## src/rtl/time_edit_engine_if.sv

```systemverilog
// ---------------------------------------------------------------------------
// time_edit_engine_if
// Bundles the key-manager state, the raw keys and the 1 Hz enable that feed
// the time/date/alarm engine, together with the display outputs it returns.
//   master : key manager / display side (drives controls, reads display)
//   slave  : time_edit_engine
// Signals:
//   tick_1hz   one-cycle 1 Hz enable
//   EditMode   1 = edit active
//   screen     0 time, 1 date, 2 alarm, 3 treated as time
//   EditPos    selected digit position 0..7
//   Mode12t24  1 = 12h display, 0 = 24h display
//   KeyPlus    raw Plus key, active-low
//   KeyMinus   raw Minus key, active-low
//   digits     8 BCD nibbles, nibble i = display position i
//   blank_mask bit i = 1 blanks display position i
//   alarm_hit  alarm enabled and alarm hour/min equal current hour/min
// ---------------------------------------------------------------------------
interface time_edit_engine_if;
    logic        tick_1hz;
    logic        EditMode;
    logic [1:0]  screen;
    logic [2:0]  EditPos;
    logic        Mode12t24;
    logic        KeyPlus;
    logic        KeyMinus;
    logic [31:0] digits;
    logic [7:0]  blank_mask;
    logic        alarm_hit;

    modport master (
        output tick_1hz, EditMode, screen, EditPos, Mode12t24, KeyPlus, KeyMinus,
        input  digits, blank_mask, alarm_hit
    );

    modport slave (
        input  tick_1hz, EditMode, screen, EditPos, Mode12t24, KeyPlus, KeyMinus,
        output digits, blank_mask, alarm_hit
    );
endinterface

```

## src/rtl/time_edit_engine.sv

```systemverilog
// ---------------------------------------------------------------------------
// time_edit_engine
// Holds the running time (H:M:S), the date (D-M-Y) and an alarm (H:M + enable).
// Time advances from a 1 Hz enable while not editing; Plus/Minus key presses
// edit the digit selected by EditPos on the current screen. Produces 8 BCD
// display nibbles, a blank mask (with blinking of the edited digit) and an
// alarm level.
// Ports:
//   clk    system clock
//   reset  asynchronous active-low reset
//   bus    time_edit_engine_if.slave (controls in, display out)
// Parameters:
//   DEBOUNCE_CYCLES  cycles a key must read stable before its level is accepted
//   BLINK_CYCLES     half-period of the edited-digit blink
// ---------------------------------------------------------------------------
module time_edit_engine #(
    parameter int DEBOUNCE_CYCLES = 500000,
    parameter int BLINK_CYCLES    = 12500000
) (
    input  logic               clk,
    input  logic               reset,
    time_edit_engine_if.slave  bus
);

    localparam int DB_W = $clog2(DEBOUNCE_CYCLES + 1);
    localparam int BL_W = $clog2(BLINK_CYCLES + 1);

    // Generic bounded-field edit. Ones step with wrap; tens step by 10 and
    // fold back into [lo,hi] when they overshoot.
    function automatic logic [6:0] f_edit(input logic [6:0] f, input logic [6:0] lo,
                                          input logic [6:0] hi, input logic tens,
                                          input logic up);
        int fi, l, h, v;
        fi = int'(f);
        l  = int'(lo);
        h  = int'(hi);
        if (!tens) begin
            if (up) v = (fi == h) ? l : fi + 1;
            else    v = (fi == l) ? h : fi - 1;
        end else if (up) begin
            v = fi + 10;
            if (v > h) v = ((fi % 10) > l) ? (fi % 10) : l;
        end else begin
            v = fi - 10;
            if (v < l) begin
                v = (fi % 10) + 10 * (h / 10);
                if (v > h) v = h;
            end
        end
        return 7'(v);
    endfunction

    function automatic logic [4:0] f_dim(input logic [3:0] mon, input logic leap);
        case (mon)
            4'd2:                   return leap ? 5'd29 : 5'd28;
            4'd4, 4'd6, 4'd9, 4'd11: return 5'd30;
            default:                return 5'd31;
        endcase
    endfunction

    // Binary 0..99 to {tens, ones} BCD.
    function automatic logic [7:0] f_bcd(input logic [6:0] v);
        logic [3:0] t, o;
        t = 4'(v / 7'd10);
        o = 4'(v % 7'd10);
        return {t, o};
    endfunction

    // ---------------- key synchronisers and debouncers ----------------
    logic [1:0]      w_key_raw;
    logic [1:0]      r_key_s1, r_key_s2, r_key_state, r_press;
    logic [DB_W-1:0] r_db_cnt [2];

    assign w_key_raw = {bus.KeyMinus, bus.KeyPlus};

    // The debounced level only follows the synced key after it has held the
    // new value for DEBOUNCE_CYCLES; a press is the accepted high-to-low change,
    // so a new press needs an accepted high level first.
    always_ff @(posedge clk or negedge reset) begin
        if (!reset) begin
            r_key_s1    <= 2'b11;
            r_key_s2    <= 2'b11;
            r_key_state <= 2'b11;
            r_press     <= 2'b00;
            r_db_cnt[0] <= '0;
            r_db_cnt[1] <= '0;
        end else begin
            r_key_s1 <= w_key_raw;
            r_key_s2 <= r_key_s1;
            r_press  <= 2'b00;
            for (int k = 0; k < 2; k++) begin
                if (r_key_s2[k] == r_key_state[k]) begin
                    r_db_cnt[k] <= '0;
                end else if (r_db_cnt[k] == DB_W'(DEBOUNCE_CYCLES - 1)) begin
                    r_db_cnt[k]    <= '0;
                    r_key_state[k] <= r_key_s2[k];
                    r_press[k]     <= ~r_key_s2[k];
                end else begin
                    r_db_cnt[k] <= r_db_cnt[k] + 1'b1;
                end
            end
        end
    end

    // ---------------- edit / run next-state ----------------
    logic [5:0] r_sec, r_min, r_al_min;
    logic [4:0] r_hour, r_al_hour, r_day;
    logic [3:0] r_mon;
    logic [6:0] r_year;
    logic       r_al_en;

    logic [5:0] w_sec_n, w_min_n, w_al_min_n;
    logic [4:0] w_hour_n, w_al_hour_n, w_day_n;
    logic [3:0] w_mon_n;
    logic [6:0] w_year_n;
    logic       w_al_en_n;
    logic [6:0] w_e;
    logic [4:0] w_dim, w_hmod_n;
    logic       w_plus, w_minus, w_edit, w_pm;
    logic [4:0] w_hmod, w_h12, w_dim_cur;
    logic [1:0] w_scr;

    assign w_plus    = r_press[0] & ~r_press[1] & bus.EditMode;
    assign w_minus   = r_press[1] & ~r_press[0] & bus.EditMode;
    assign w_edit    = w_plus | w_minus;
    assign w_scr     = (bus.screen == 2'd3) ? 2'd0 : bus.screen;
    assign w_pm      = (r_hour >= 5'd12);
    assign w_hmod    = w_pm ? (r_hour - 5'd12) : r_hour;
    assign w_h12     = (w_hmod == 5'd0) ? 5'd12 : w_hmod;
    assign w_dim_cur = f_dim(r_mon, r_year[1:0] == 2'b00);

    always_comb begin
        w_sec_n     = r_sec;
        w_min_n     = r_min;
        w_hour_n    = r_hour;
        w_day_n     = r_day;
        w_mon_n     = r_mon;
        w_year_n    = r_year;
        w_al_min_n  = r_al_min;
        w_al_hour_n = r_al_hour;
        w_al_en_n   = r_al_en;
        w_e         = '0;
        w_dim       = w_dim_cur;
        w_hmod_n    = '0;
        if (w_edit) begin
            case (w_scr)
                2'd1: begin
                    case (bus.EditPos)
                        3'd0, 3'd1: begin
                            w_e      = f_edit(r_year, 7'd0, 7'd99, bus.EditPos[0], w_plus);
                            w_year_n = w_e;
                        end
                        3'd2, 3'd3: begin
                            w_e     = f_edit({3'b0, r_mon}, 7'd1, 7'd12, bus.EditPos[0], w_plus);
                            w_mon_n = w_e[3:0];
                        end
                        3'd4, 3'd5: begin
                            w_e     = f_edit({2'b0, r_day}, 7'd1, {2'b0, w_dim_cur},
                                             bus.EditPos[0], w_plus);
                            w_day_n = w_e[4:0];
                        end
                        default: ;
                    endcase
                    // A month/year change must never leave an impossible day.
                    if (bus.EditPos < 3'd4) begin
                        w_dim = f_dim(w_mon_n, w_year_n[1:0] == 2'b00);
                        if (r_day > w_dim) w_day_n = w_dim;
                    end
                end
                2'd2: begin
                    case (bus.EditPos)
                        3'd2, 3'd3: begin
                            w_e        = f_edit({1'b0, r_al_min}, 7'd0, 7'd59, bus.EditPos[0], w_plus);
                            w_al_min_n = w_e[5:0];
                        end
                        3'd4, 3'd5: begin
                            w_e         = f_edit({2'b0, r_al_hour}, 7'd0, 7'd23, bus.EditPos[0], w_plus);
                            w_al_hour_n = w_e[4:0];
                        end
                        3'd6:    w_al_en_n = ~r_al_en;
                        default: ;
                    endcase
                end
                default: begin
                    if (!bus.Mode12t24) begin
                        case (bus.EditPos)
                            3'd0, 3'd1: begin
                                w_e     = f_edit({1'b0, r_sec}, 7'd0, 7'd59, bus.EditPos[0], w_plus);
                                w_sec_n = w_e[5:0];
                            end
                            3'd2, 3'd3: begin
                                w_e     = f_edit({1'b0, r_min}, 7'd0, 7'd59, bus.EditPos[0], w_plus);
                                w_min_n = w_e[5:0];
                            end
                            3'd4, 3'd5: begin
                                w_e      = f_edit({2'b0, r_hour}, 7'd0, 7'd23, bus.EditPos[0], w_plus);
                                w_hour_n = w_e[4:0];
                            end
                            default: ;
                        endcase
                    end else begin
                        case (bus.EditPos)
                            3'd0: w_hour_n = w_pm ? (r_hour - 5'd12) : (r_hour + 5'd12);
                            3'd2, 3'd3: begin
                                w_e     = f_edit({1'b0, r_sec}, 7'd0, 7'd59, bus.EditPos[0], w_plus);
                                w_sec_n = w_e[5:0];
                            end
                            3'd4, 3'd5: begin
                                w_e     = f_edit({1'b0, r_min}, 7'd0, 7'd59, bus.EditPos[0], w_plus);
                                w_min_n = w_e[5:0];
                            end
                            3'd6, 3'd7: begin
                                // Edit the displayed 1..12 value, keep the AM/PM half.
                                w_e      = f_edit({2'b0, w_h12}, 7'd1, 7'd12, bus.EditPos[0], w_plus);
                                w_hmod_n = (w_e[4:0] == 5'd12) ? 5'd0 : w_e[4:0];
                                w_hour_n = w_hmod_n + (w_pm ? 5'd12 : 5'd0);
                            end
                            default: ;
                        endcase
                    end
                end
            endcase
        end else if (bus.tick_1hz && !bus.EditMode) begin
            if (r_sec != 6'd59) begin
                w_sec_n = r_sec + 6'd1;
            end else begin
                w_sec_n = '0;
                if (r_min != 6'd59) begin
                    w_min_n = r_min + 6'd1;
                end else begin
                    w_min_n = '0;
                    if (r_hour != 5'd23) begin
                        w_hour_n = r_hour + 5'd1;
                    end else begin
                        w_hour_n = '0;
                        if (r_day < w_dim_cur) begin
                            w_day_n = r_day + 5'd1;
                        end else begin
                            w_day_n = 5'd1;
                            if (r_mon != 4'd12) begin
                                w_mon_n = r_mon + 4'd1;
                            end else begin
                                w_mon_n  = 4'd1;
                                w_year_n = (r_year == 7'd99) ? 7'd0 : r_year + 7'd1;
                            end
                        end
                    end
                end
            end
        end
    end

    always_ff @(posedge clk or negedge reset) begin
        if (!reset) begin
            r_sec     <= '0;
            r_min     <= '0;
            r_hour    <= '0;
            r_day     <= 5'd1;
            r_mon     <= 4'd1;
            r_year    <= '0;
            r_al_min  <= '0;
            r_al_hour <= '0;
            r_al_en   <= 1'b0;
        end else begin
            r_sec     <= w_sec_n;
            r_min     <= w_min_n;
            r_hour    <= w_hour_n;
            r_day     <= w_day_n;
            r_mon     <= w_mon_n;
            r_year    <= w_year_n;
            r_al_min  <= w_al_min_n;
            r_al_hour <= w_al_hour_n;
            r_al_en   <= w_al_en_n;
        end
    end

    // ---------------- blink timer ----------------
    logic [BL_W-1:0] r_blink_cnt;
    logic            r_blink_phase;

    always_ff @(posedge clk or negedge reset) begin
        if (!reset) begin
            r_blink_cnt   <= '0;
            r_blink_phase <= 1'b0;
        end else if (r_blink_cnt == BL_W'(BLINK_CYCLES - 1)) begin
            r_blink_cnt   <= '0;
            r_blink_phase <= ~r_blink_phase;
        end else begin
            r_blink_cnt <= r_blink_cnt + 1'b1;
        end
    end

    // ---------------- display formatting ----------------
    logic [31:0] w_digits, r_digits;
    logic [7:0]  w_blank_fixed, w_blank, r_blank;
    logic        r_alarm_hit;

    always_comb begin
        w_digits      = '0;
        w_blank_fixed = 8'hC0;
        case (w_scr)
            2'd1: w_digits = {8'h00, f_bcd({2'b0, r_day}), f_bcd({3'b0, r_mon}), f_bcd(r_year)};
            2'd2: begin
                w_digits      = {4'h0, 3'b000, r_al_en, f_bcd({2'b0, r_al_hour}),
                                 f_bcd({1'b0, r_al_min}), 8'h00};
                w_blank_fixed = 8'h83;
            end
            default: begin
                if (bus.Mode12t24) begin
                    w_digits      = {f_bcd({2'b0, w_h12}), f_bcd({1'b0, r_min}),
                                     f_bcd({1'b0, r_sec}), 4'h0, (w_pm ? 4'hB : 4'hA)};
                    w_blank_fixed = 8'h02;
                end else begin
                    w_digits = {8'h00, f_bcd({2'b0, r_hour}), f_bcd({1'b0, r_min}),
                                f_bcd({1'b0, r_sec})};
                end
            end
        endcase
        w_blank = w_blank_fixed;
        if (bus.EditMode && r_blink_phase) w_blank = w_blank_fixed | (8'b1 << bus.EditPos);
    end

    always_ff @(posedge clk or negedge reset) begin
        if (!reset) begin
            r_digits    <= '0;
            r_blank     <= 8'hC0;
            r_alarm_hit <= 1'b0;
        end else begin
            r_digits    <= w_digits;
            r_blank     <= w_blank;
            r_alarm_hit <= r_al_en && (r_hour == r_al_hour) && (r_min == r_al_min);
        end
    end

    assign bus.digits     = r_digits;
    assign bus.blank_mask = r_blank;
    assign bus.alarm_hit  = r_alarm_hit;

endmodule

```

## src/flat_wrapper.sv

```systemverilog
// flat-port wrapper written by rule: the top's interface ports become plain ports
module time_edit_engine_flat 
#(
    parameter int DEBOUNCE_CYCLES = 500000,
    parameter int BLINK_CYCLES    = 12500000
)
  (clk, reset, bus_tick_1hz, bus_EditMode, bus_screen, bus_EditPos, bus_Mode12t24, bus_KeyPlus, bus_KeyMinus, bus_digits, bus_blank_mask, bus_alarm_hit);
  time_edit_engine_if bus_i ();
  input  logic clk;
  input  logic reset;
  input wire logic [$bits(bus_i.tick_1hz)-1:0] bus_tick_1hz;
  input wire logic [$bits(bus_i.EditMode)-1:0] bus_EditMode;
  input wire logic [$bits(bus_i.screen)-1:0] bus_screen;
  input wire logic [$bits(bus_i.EditPos)-1:0] bus_EditPos;
  input wire logic [$bits(bus_i.Mode12t24)-1:0] bus_Mode12t24;
  input wire logic [$bits(bus_i.KeyPlus)-1:0] bus_KeyPlus;
  input wire logic [$bits(bus_i.KeyMinus)-1:0] bus_KeyMinus;
  output wire logic [$bits(bus_i.digits)-1:0] bus_digits;
  output wire logic [$bits(bus_i.blank_mask)-1:0] bus_blank_mask;
  output wire logic [$bits(bus_i.alarm_hit)-1:0] bus_alarm_hit;
  assign bus_i.tick_1hz = bus_tick_1hz;
  assign bus_i.EditMode = bus_EditMode;
  assign bus_i.screen = bus_screen;
  assign bus_i.EditPos = bus_EditPos;
  assign bus_i.Mode12t24 = bus_Mode12t24;
  assign bus_i.KeyPlus = bus_KeyPlus;
  assign bus_i.KeyMinus = bus_KeyMinus;
  assign bus_digits = bus_i.digits;
  assign bus_blank_mask = bus_i.blank_mask;
  assign bus_alarm_hit = bus_i.alarm_hit;
  time_edit_engine #(.DEBOUNCE_CYCLES(DEBOUNCE_CYCLES), .BLINK_CYCLES(BLINK_CYCLES)) u_core (.clk(clk), .reset(reset), .bus(bus_i));
endmodule
```

## config.mk

```make
export PLATFORM = ihp-sg13g2
export DESIGN_NAME = time_edit_engine_flat
export DESIGN_NICKNAME = d
export VERILOG_FILES = /design/src/rtl/time_edit_engine_if.sv /design/src/rtl/time_edit_engine.sv /design/src/flat_wrapper.sv
export SDC_FILE = /design/constraint.sdc
export NUM_CORES = 1
export LEC_CHECK = 0
export BUFFER_PORTS_ARGS = -buffer_cell sg13g2_buf_2
export CAP_MARGIN = 10
export CELL_PAD_IN_SITES_DETAIL_PLACEMENT = 0
export CELL_PAD_IN_SITES_GLOBAL_PLACEMENT = 1
export CORE_MARGIN = 18
export CORE_UTILIZATION = 53
export DETAILED_ROUTE_END_ITERATION = 16
export HOLD_SLACK_MARGIN = 0.03
export PLACE_DENSITY_LB_ADDON = 0.05
export SLEW_MARGIN = 20
export SYNTH_ARGS = -nofsm -noshare
export SYNTH_HDL_FRONTEND = slang
export SYNTH_SLANG_ARGS = --single-unit
```

## constraint.sdc

```tcl
create_clock -name clk -period 5.51 [get_ports clk]
set_input_delay 1.102 -clock clk [delete_from_list [all_inputs] [get_ports clk]]
set_output_delay 1.102 -clock clk [all_outputs]
set_load 0.02 [all_outputs]
```

==> results of run 1 <==
## registers in the layout, summed over array words and instances (netlist names)
signal / cells
u_core.bus.alarm_hit: 1
u_core.bus.blank_mask: 8
u_core.bus.digits: 27
u_core.r_al_en: 1
u_core.r_al_hour: 5
u_core.r_al_min: 6
u_core.r_blink_cnt: 24
u_core.r_blink_phase: 1
u_core.r_day: 5
u_core.r_db_cnt: 38
u_core.r_hour: 5
u_core.r_key_s1: 2
u_core.r_key_s2: 2
u_core.r_key_state: 2
u_core.r_min: 6
u_core.r_mon: 4
u_core.r_press: 2
u_core.r_sec: 6
u_core.r_year: 7
## critical path, stage by stage
cell and delay (ns):
buf_2 0.07, nand3b_1 0.28, buf_1 0.22, buf_1 0.15, buf_1 0.18, a22oi_1 0.12
nand4_1 0.24, and4_1 0.18, a221oi_1 0.28, o21ai_1 0.19, or4_1 0.23, o21ai_1 0.05
## cell usage after synthesis, types with 24 or more instances
cell type    n  area (sq um)
nand2_1    160          1160
nor4_1      24           261
buf_2       69           626
a21o_1      53           673
xnor2_1     71          1030
and2_1      46           417
or2_1       27           245
buf_4       24           348
buf_1      174          1260
dfrbpq_1   152          7450
nand3_1     79           717
a22oi_1     74           803
nor3_1      80           726
o21ai_1    232          2100
a21oi_1    160          1450
a221oi_1    51           740
nor2b_1     37           336
inv_1       61           332
nor2_1     235          1710
xor2_1      42           610
nand2b_1    55           499
mux2_1      32           581
nand4_1     37           403
## final cells by class
class / instances / area [sq um] / area share
tie: 5 / 36.3 / 0.00136
inverter: 64 / 354 / 0.0132
timing repair buffer: 289 / 2180 / 0.0816
clock inverter: 8 / 43.5 / 0.00163
clock buffer: 49 / 1500 / 0.0562
sequential: 152 / 7450 / 0.278
multi-input combinational: 1548 / 15200 / 0.568
## worst paths after layout
kind / startpoint / to / slack [ns] / depth (start not counted)
max: bus_EditMode / u_core.r_day[0]$_DFFE_PN1P_ / 2.43 / 12
min: u_core.r_key_s1[1]$_DFF_PN1_ / u_core.r_key_s2[1]$_DFF_PN1_ / 0.20 / 0
max reg2reg: u_core.r_press[1]$_DFF_PN0_ / u_core.r_day[0]$_DFFE_PN1P_ / 2.97 / 11
min reg2reg: u_core.r_key_s1[1]$_DFF_PN1_ / u_core.r_key_s2[1]$_DFF_PN1_ / 0.20 / 0
max in group asynchronous: reset / u_core.r_blink_cnt[20]$_DFF_PN0_ / 3.22 / 7
min in group asynchronous: reset / u_core.r_key_s1[1]$_DFF_PN1_ / 0.95 / 1
## per-layer routing
metal | wire, um | up-vias | track usage
Metal4 | 4350 | 16 | 0.0118
Metal3 | 27600 | 649 | 0.195
Metal2 | 29800 | 6900 | 0.297
Metal1 | - | 7247 | -
Metal5 | 61 | - | 0
## power breakdown
group | internal (mW) | switching (mW)
logic | 0.194 | 0.366
registers | 1.56 | 0.0326
clock network | 0.865 | 0.415
## per-stage QoR
stage	cell area, sq um	power (mW)	util	hold slack, ns
4_1_cts	26700	3.44	0.567	0.198
3_3_place_gp	25200	2.16	0.534	0.185
5_1_grt	26700	3.57	0.567	0.206
6_report	26700	3.44	0.567	0.196
2_1_floorplan	25500	2.00	-	0.184
3_5_place_dp	25200	2.16	0.534	0.190
## cell families (layout without fill, tap and decap cells)
logic type / count (synthesis) / in the layout / share of synthesized area
buf+inv: 341 / 410 / 0.113
flops: 152 / 152 / 0.292
xor+xnor: 113 / 113 / 0.0643
simple gates: 832 / 832 / 0.281
other cells: 1 / 5 / 0.000285
mux: 32 / 32 / 0.0228
compound gates: 571 / 571 / 0.227
==> results.yml, run 1 <==
clock_network:
  clockBufferDepth: 3
  root_buffer: "buf_8"
  htreeDepth: 5
  cts-buffers-inserted: 49
  cts_resized: 0
  cts.sinks: 152
  clk_pin_slew_worst_paths_ns: 0.03
  cts_setup_buffers: 0
  clock_latency_ns: 0.37
  cts_tree: "built"
  hold_buffers: 0
global_route:
  grt_pass1_wl_mm: 96.0
  grt.overflow.total: 0
  grt_antenna_before_repair: 0
  grt_pass1_vias: 14503
  globalRouteTotalUtil: 0.123
  grt_max_degree: 17
detailed_routing:
  vias: 14812
  drtIter0Drc: 1190
  wl_per_cell_um: 29.2
  wl_mm: 61.7
  post-route-drc-count: 0
  drtAntennaViolNets: 0
  firstDrtPassIters: 5
  viasPerCell: 7.00
logic_synthesis:
  ys.flop_type: "dfrbpq_1"
  ys.warnings.count: 1
  syn_avg_cell_area_sq_um: 12.5
  syn_area_sq_um: 25500
  synth_cells: 2042
  yosysUniqueCellTypes: 37
  ys_ff_latch: 152
  yosysSeqAreaShare: 0.292
place:
  place_congestion: 0.536
  io_buffers: 47
  pre_cts_ws_ns: 2.14
  hpwl_mm: 47.8
  dp_cells: 2058
layout:
  mostFrequentLayoutCell: "buf_1"
  final_cell_mix: "buf_1 (242), nor2_1 (235), o21ai_1 (232), nand2_1 (160), a21oi_1 (160)"
  stdcell_count: 2115
  drive_above_1_share: 0.0515
  diodes: 0
  fill_cells: 2742
  nets: 2121
  syn2layout_area_growth_pct: 4.87
critical_path:
  startpoint_type: "input port"
  timing_worst_setup_path_type: "in2reg"
  crit_fanout: 8
  crit_arrival_ns: 3.31
  cp.required_ns: 5.74
  end_kind: "flip-flop"
worst_hold_path:
  hp-class: "reg2reg"
sta:
  tns_ns: 0
  tightestPinTransition_ns: 0.535
  layout_min_cycle_time_ns: 3.08
  finalWorstSetupSlack_ns: 2.43
  rsz0062_at_grt: "no"
  fmaxAchievable_mhz: 325
  slew_headroom: 0.787
  maxSlewViolCount: 0
  drv_fanout: 1
  hold_viol_final: 0
  finalCritPeriodShare: 0.558
  finalSetupViolations: 0
  finClkSkew_ns: 0.00826
power_and_ir_drop:
  power.density_nw_per_um2: 129
  p_leak_nw: 1390
  max-vdd-ir-drop_v: 0.00290
floorplanning:
  start_util: 0.541
  rows: 57
  die-area_sq_um: 65200
  die_w_um: 255
  core_sq_um: 47200
  die-height_um: 255
  io_pins: 53
  tap_cells: 0
run_status:
  violations: "fanout limit"
  status: "complete, but fails checks"
run:
  cap_viol_max_count: 0
Note: power is estimated with default switching activity, not from simulation.
==> run 2, diff against run 1 <==
--- a/config.mk
+++ b/config.mk
@@ -10,7 +10,7 @@
 export CELL_PAD_IN_SITES_DETAIL_PLACEMENT = 0
 export CELL_PAD_IN_SITES_GLOBAL_PLACEMENT = 1
 export CORE_MARGIN = 18
-export CORE_UTILIZATION = 53
+export CORE_UTILIZATION = 45
 export DETAILED_ROUTE_END_ITERATION = 16
 export HOLD_SLACK_MARGIN = 0.03
 export PLACE_DENSITY_LB_ADDON = 0.05
==> constraint.sdc (replaced) <==
create_clock -name clk -period 2.7 [get_ports clk]
set_input_delay 0.54 -clock clk [delete_from_list [all_inputs] [get_ports clk]]
set_output_delay 0.54 -clock clk [all_outputs]
set_load 0.02 [all_outputs]
==> run 2 against run 1 <==
  * Final area increased by 0.69%
  * Clock power increased by 100%
  * Critical path depth decreased by 1
  * The flow still finishes with violations (fanout limit)
  * Die area increased by 15%
  * Clock skew increased by 0.00098 ns
  * First-iteration DRC count decreased by 10%
==> results.yml, run 2 (same netlist as run 1, synthesis figures left out) <==
critical_path:
  cp.required_ns: 2.96
  r2r_slack_ns: 0.46
  startpoint_type: "flip-flop"
  end_kind: "flip-flop"
  crit_fanout: 8
  timing_worst_setup_path_type: "reg2reg"
  r2r_end: "u_core.r_hour[4]$_DFFE_PN0P_"
  reg2reg_depth: 11
  rr_startpoint: "u_core.r_hour[1]$_DFFE_PN0P_"
  crit_arrival_ns: 2.50
power_and_ir_drop:
  max-vdd-ir-drop_v: 0.0118
  p_leak_nw: 1900
  power.density_nw_per_um2: 261
sta:
  finalWorstSetupSlack_ns: 0.459
  fmaxAchievable_mhz: 446
  finClkSkew_ns: 0.00924
  slew_headroom: 0.801
  rsz0062_at_grt: "no"
  tightestPinTransition_ns: 0.499
  finalCritPeriodShare: 0.830
  tns_ns: 0
  layout_min_cycle_time_ns: 2.24
  maxSlewViolCount: 0
  hold_viol_final: 0
  drv_fanout: 1
  finalSetupViolations: 0
global_route:
  grt_max_degree: 17
  globalRouteTotalUtil: 0.110
  grt_pass1_wl_mm: 99.2
  grt_pass1_vias: 14572
  grt_busiest_layer: "Metal2"
  gr-usage-metal4: 0.00437
  grt.overflow.total: 0
  grt_antenna_before_repair: 0
  grt_use_metal2: 0.271
  use_metal3: 0.175
layout:
  mostFrequentLayoutCell: "buf_1"
  syn2layout_area_growth_pct: 5.59
  largest_reg_flops: 38
  nets: 2143
  drive_above_1_share: 0.0571
  largest_register: "u_core.r_db_cnt"
  final_cell_mix: "buf_1 (251), nor2_1 (235), o21ai_1 (232), nand2_1 (160), a21oi_1 (160)"
  diodes: 0
run_status:
  status: "complete, but fails checks"
  violations: "fanout limit"
place:
  io_buffers: 47
  place_congestion: 0.518
  hpwl_mm: 50.6
  pre_cts_ws_ns: 0.237
detailed_routing:
  drtAntennaViolNets: 0
  wl_per_cell_um: 30.1
  drtIter0Drc: 1066
  wl_metal4_mm: 4.23
  wl_metal2_mm: 31.3
  wl_mm: 64.4
  firstDrtPassIters: 5
  viasPerCell: 6.98
  routed-wl-metal3_mm: 28.8
  vias: 14922
  post-route-drc-count: 0
worst_hold_path:
  min-delay-start: "u_core.r_key_s1[1]$_DFF_PN1_"
  hp-class: "reg2reg"
  hold-path-cell-count: 0
  hold-path-endpoint: "u_core.r_key_s2[1]$_DFF_PN1_"
clock_network:
  cts_setup_buffers: 0
  cts_resized: 0
  htreeDepth: 5
  clock_latency_ns: 0.38
  clk_pin_slew_worst_paths_ns: 0.03
  hold_buffers: 0
  cts_tree: "built"
  root_buffer: "buf_8"
  clockBufferDepth: 3
  cts.sinks: 152
  cts-buffers-inserted: 49
floorplanning:
  io_pins: 53
  die_w_um: 274
  core_sq_um: 55700
  die-height_um: 274
  start_util: 0.458
  tap_cells: 0
  die-area_sq_um: 75100
  rows: 62
run:
  cap_viol_max_count: 0
[run 2: worst max-delay path: stages, from the launching register on]
cell and delay, ns:
dfrbpq_1 0.30, buf_1 0.25, buf_2 0.15, nor2b_1 0.31
nor3_1 0.14, nor3_1 0.22, o21ai_1 0.15, nand2_1 0.06
a221oi_1 0.10, a221oi_1 0.20, mux2_1 0.20, nand2_1 0.03
[run 2: layout make-up]
cell class / count / area, sq um
fillers: 3475 / 28800
clock buffers: 49 / 1500
inverters: 64 / 354
repair buffers: 311 / 2370
clock inverters: 8 / 43.5
tie cells: 5 / 36.3
flip-flops and latches: 152 / 7450
multi-input cells: 1548 / 15200
[run 2: metrics by stage]
step	cells	utilization	hold WS [ns]	power (mW)	instance area, sq um
2_1_floorplan	2046	-	0.184	4.07	25500
3_3_place_gp	2080	0.456	0.184	4.43	25400
3_5_place_dp	2080	0.456	0.186	4.42	25400
4_1_cts	2137	0.484	0.193	7.05	26900
5_1_grt	2137	0.484	0.199	7.30	26900
6_report	2137	0.484	0.192	7.02	26900
[run 2: worst max-delay path by stage]
stage                            startpoint  cells past startpoint  slack (ns)                      endpoint
6_report       u_core.r_hour[1]$_DFFE_PN0P_                     11        0.46  u_core.r_hour[4]$_DFFE_PN0P_
5_1_grt        u_core.r_year[1]$_DFFE_PN0P_                     11        0.30   u_core.r_day[1]$_DFFE_PN0P_
4_1_cts        u_core.r_year[1]$_DFFE_PN0P_                     11        0.49   u_core.r_day[1]$_DFFE_PN0P_
3_5_place_dp                   bus_EditMode                     12        0.24   u_core.r_day[0]$_DFFE_PN1P_
3_3_place_gp                   bus_EditMode                     12        0.36   u_core.r_day[0]$_DFFE_PN1P_
2_1_floorplan                  bus_EditMode                     13        0.72  u_core.r_hour[4]$_DFFE_PN0P_
[run 2: layer usage]
metal | part of all wire | up-vias
Metal1 | - | 7309
Metal2 | 0.49 | 6959
Metal3 | 0.45 | 640
Metal4 | 0.066 | 14
Metal5 | 0.0012 | -
[run 2: where the power goes]
| group | switching (mW) | internal (mW) | total [mW] |
|---|---|---|---|
| combinational | 0.748 | 0.399 | 1.15 |
| clock | 0.845 | 1.77 | 2.61 |
| sequential | 0.0733 | 3.19 | 3.26 |
| total | 1.67 | 5.35 | 7.02 |
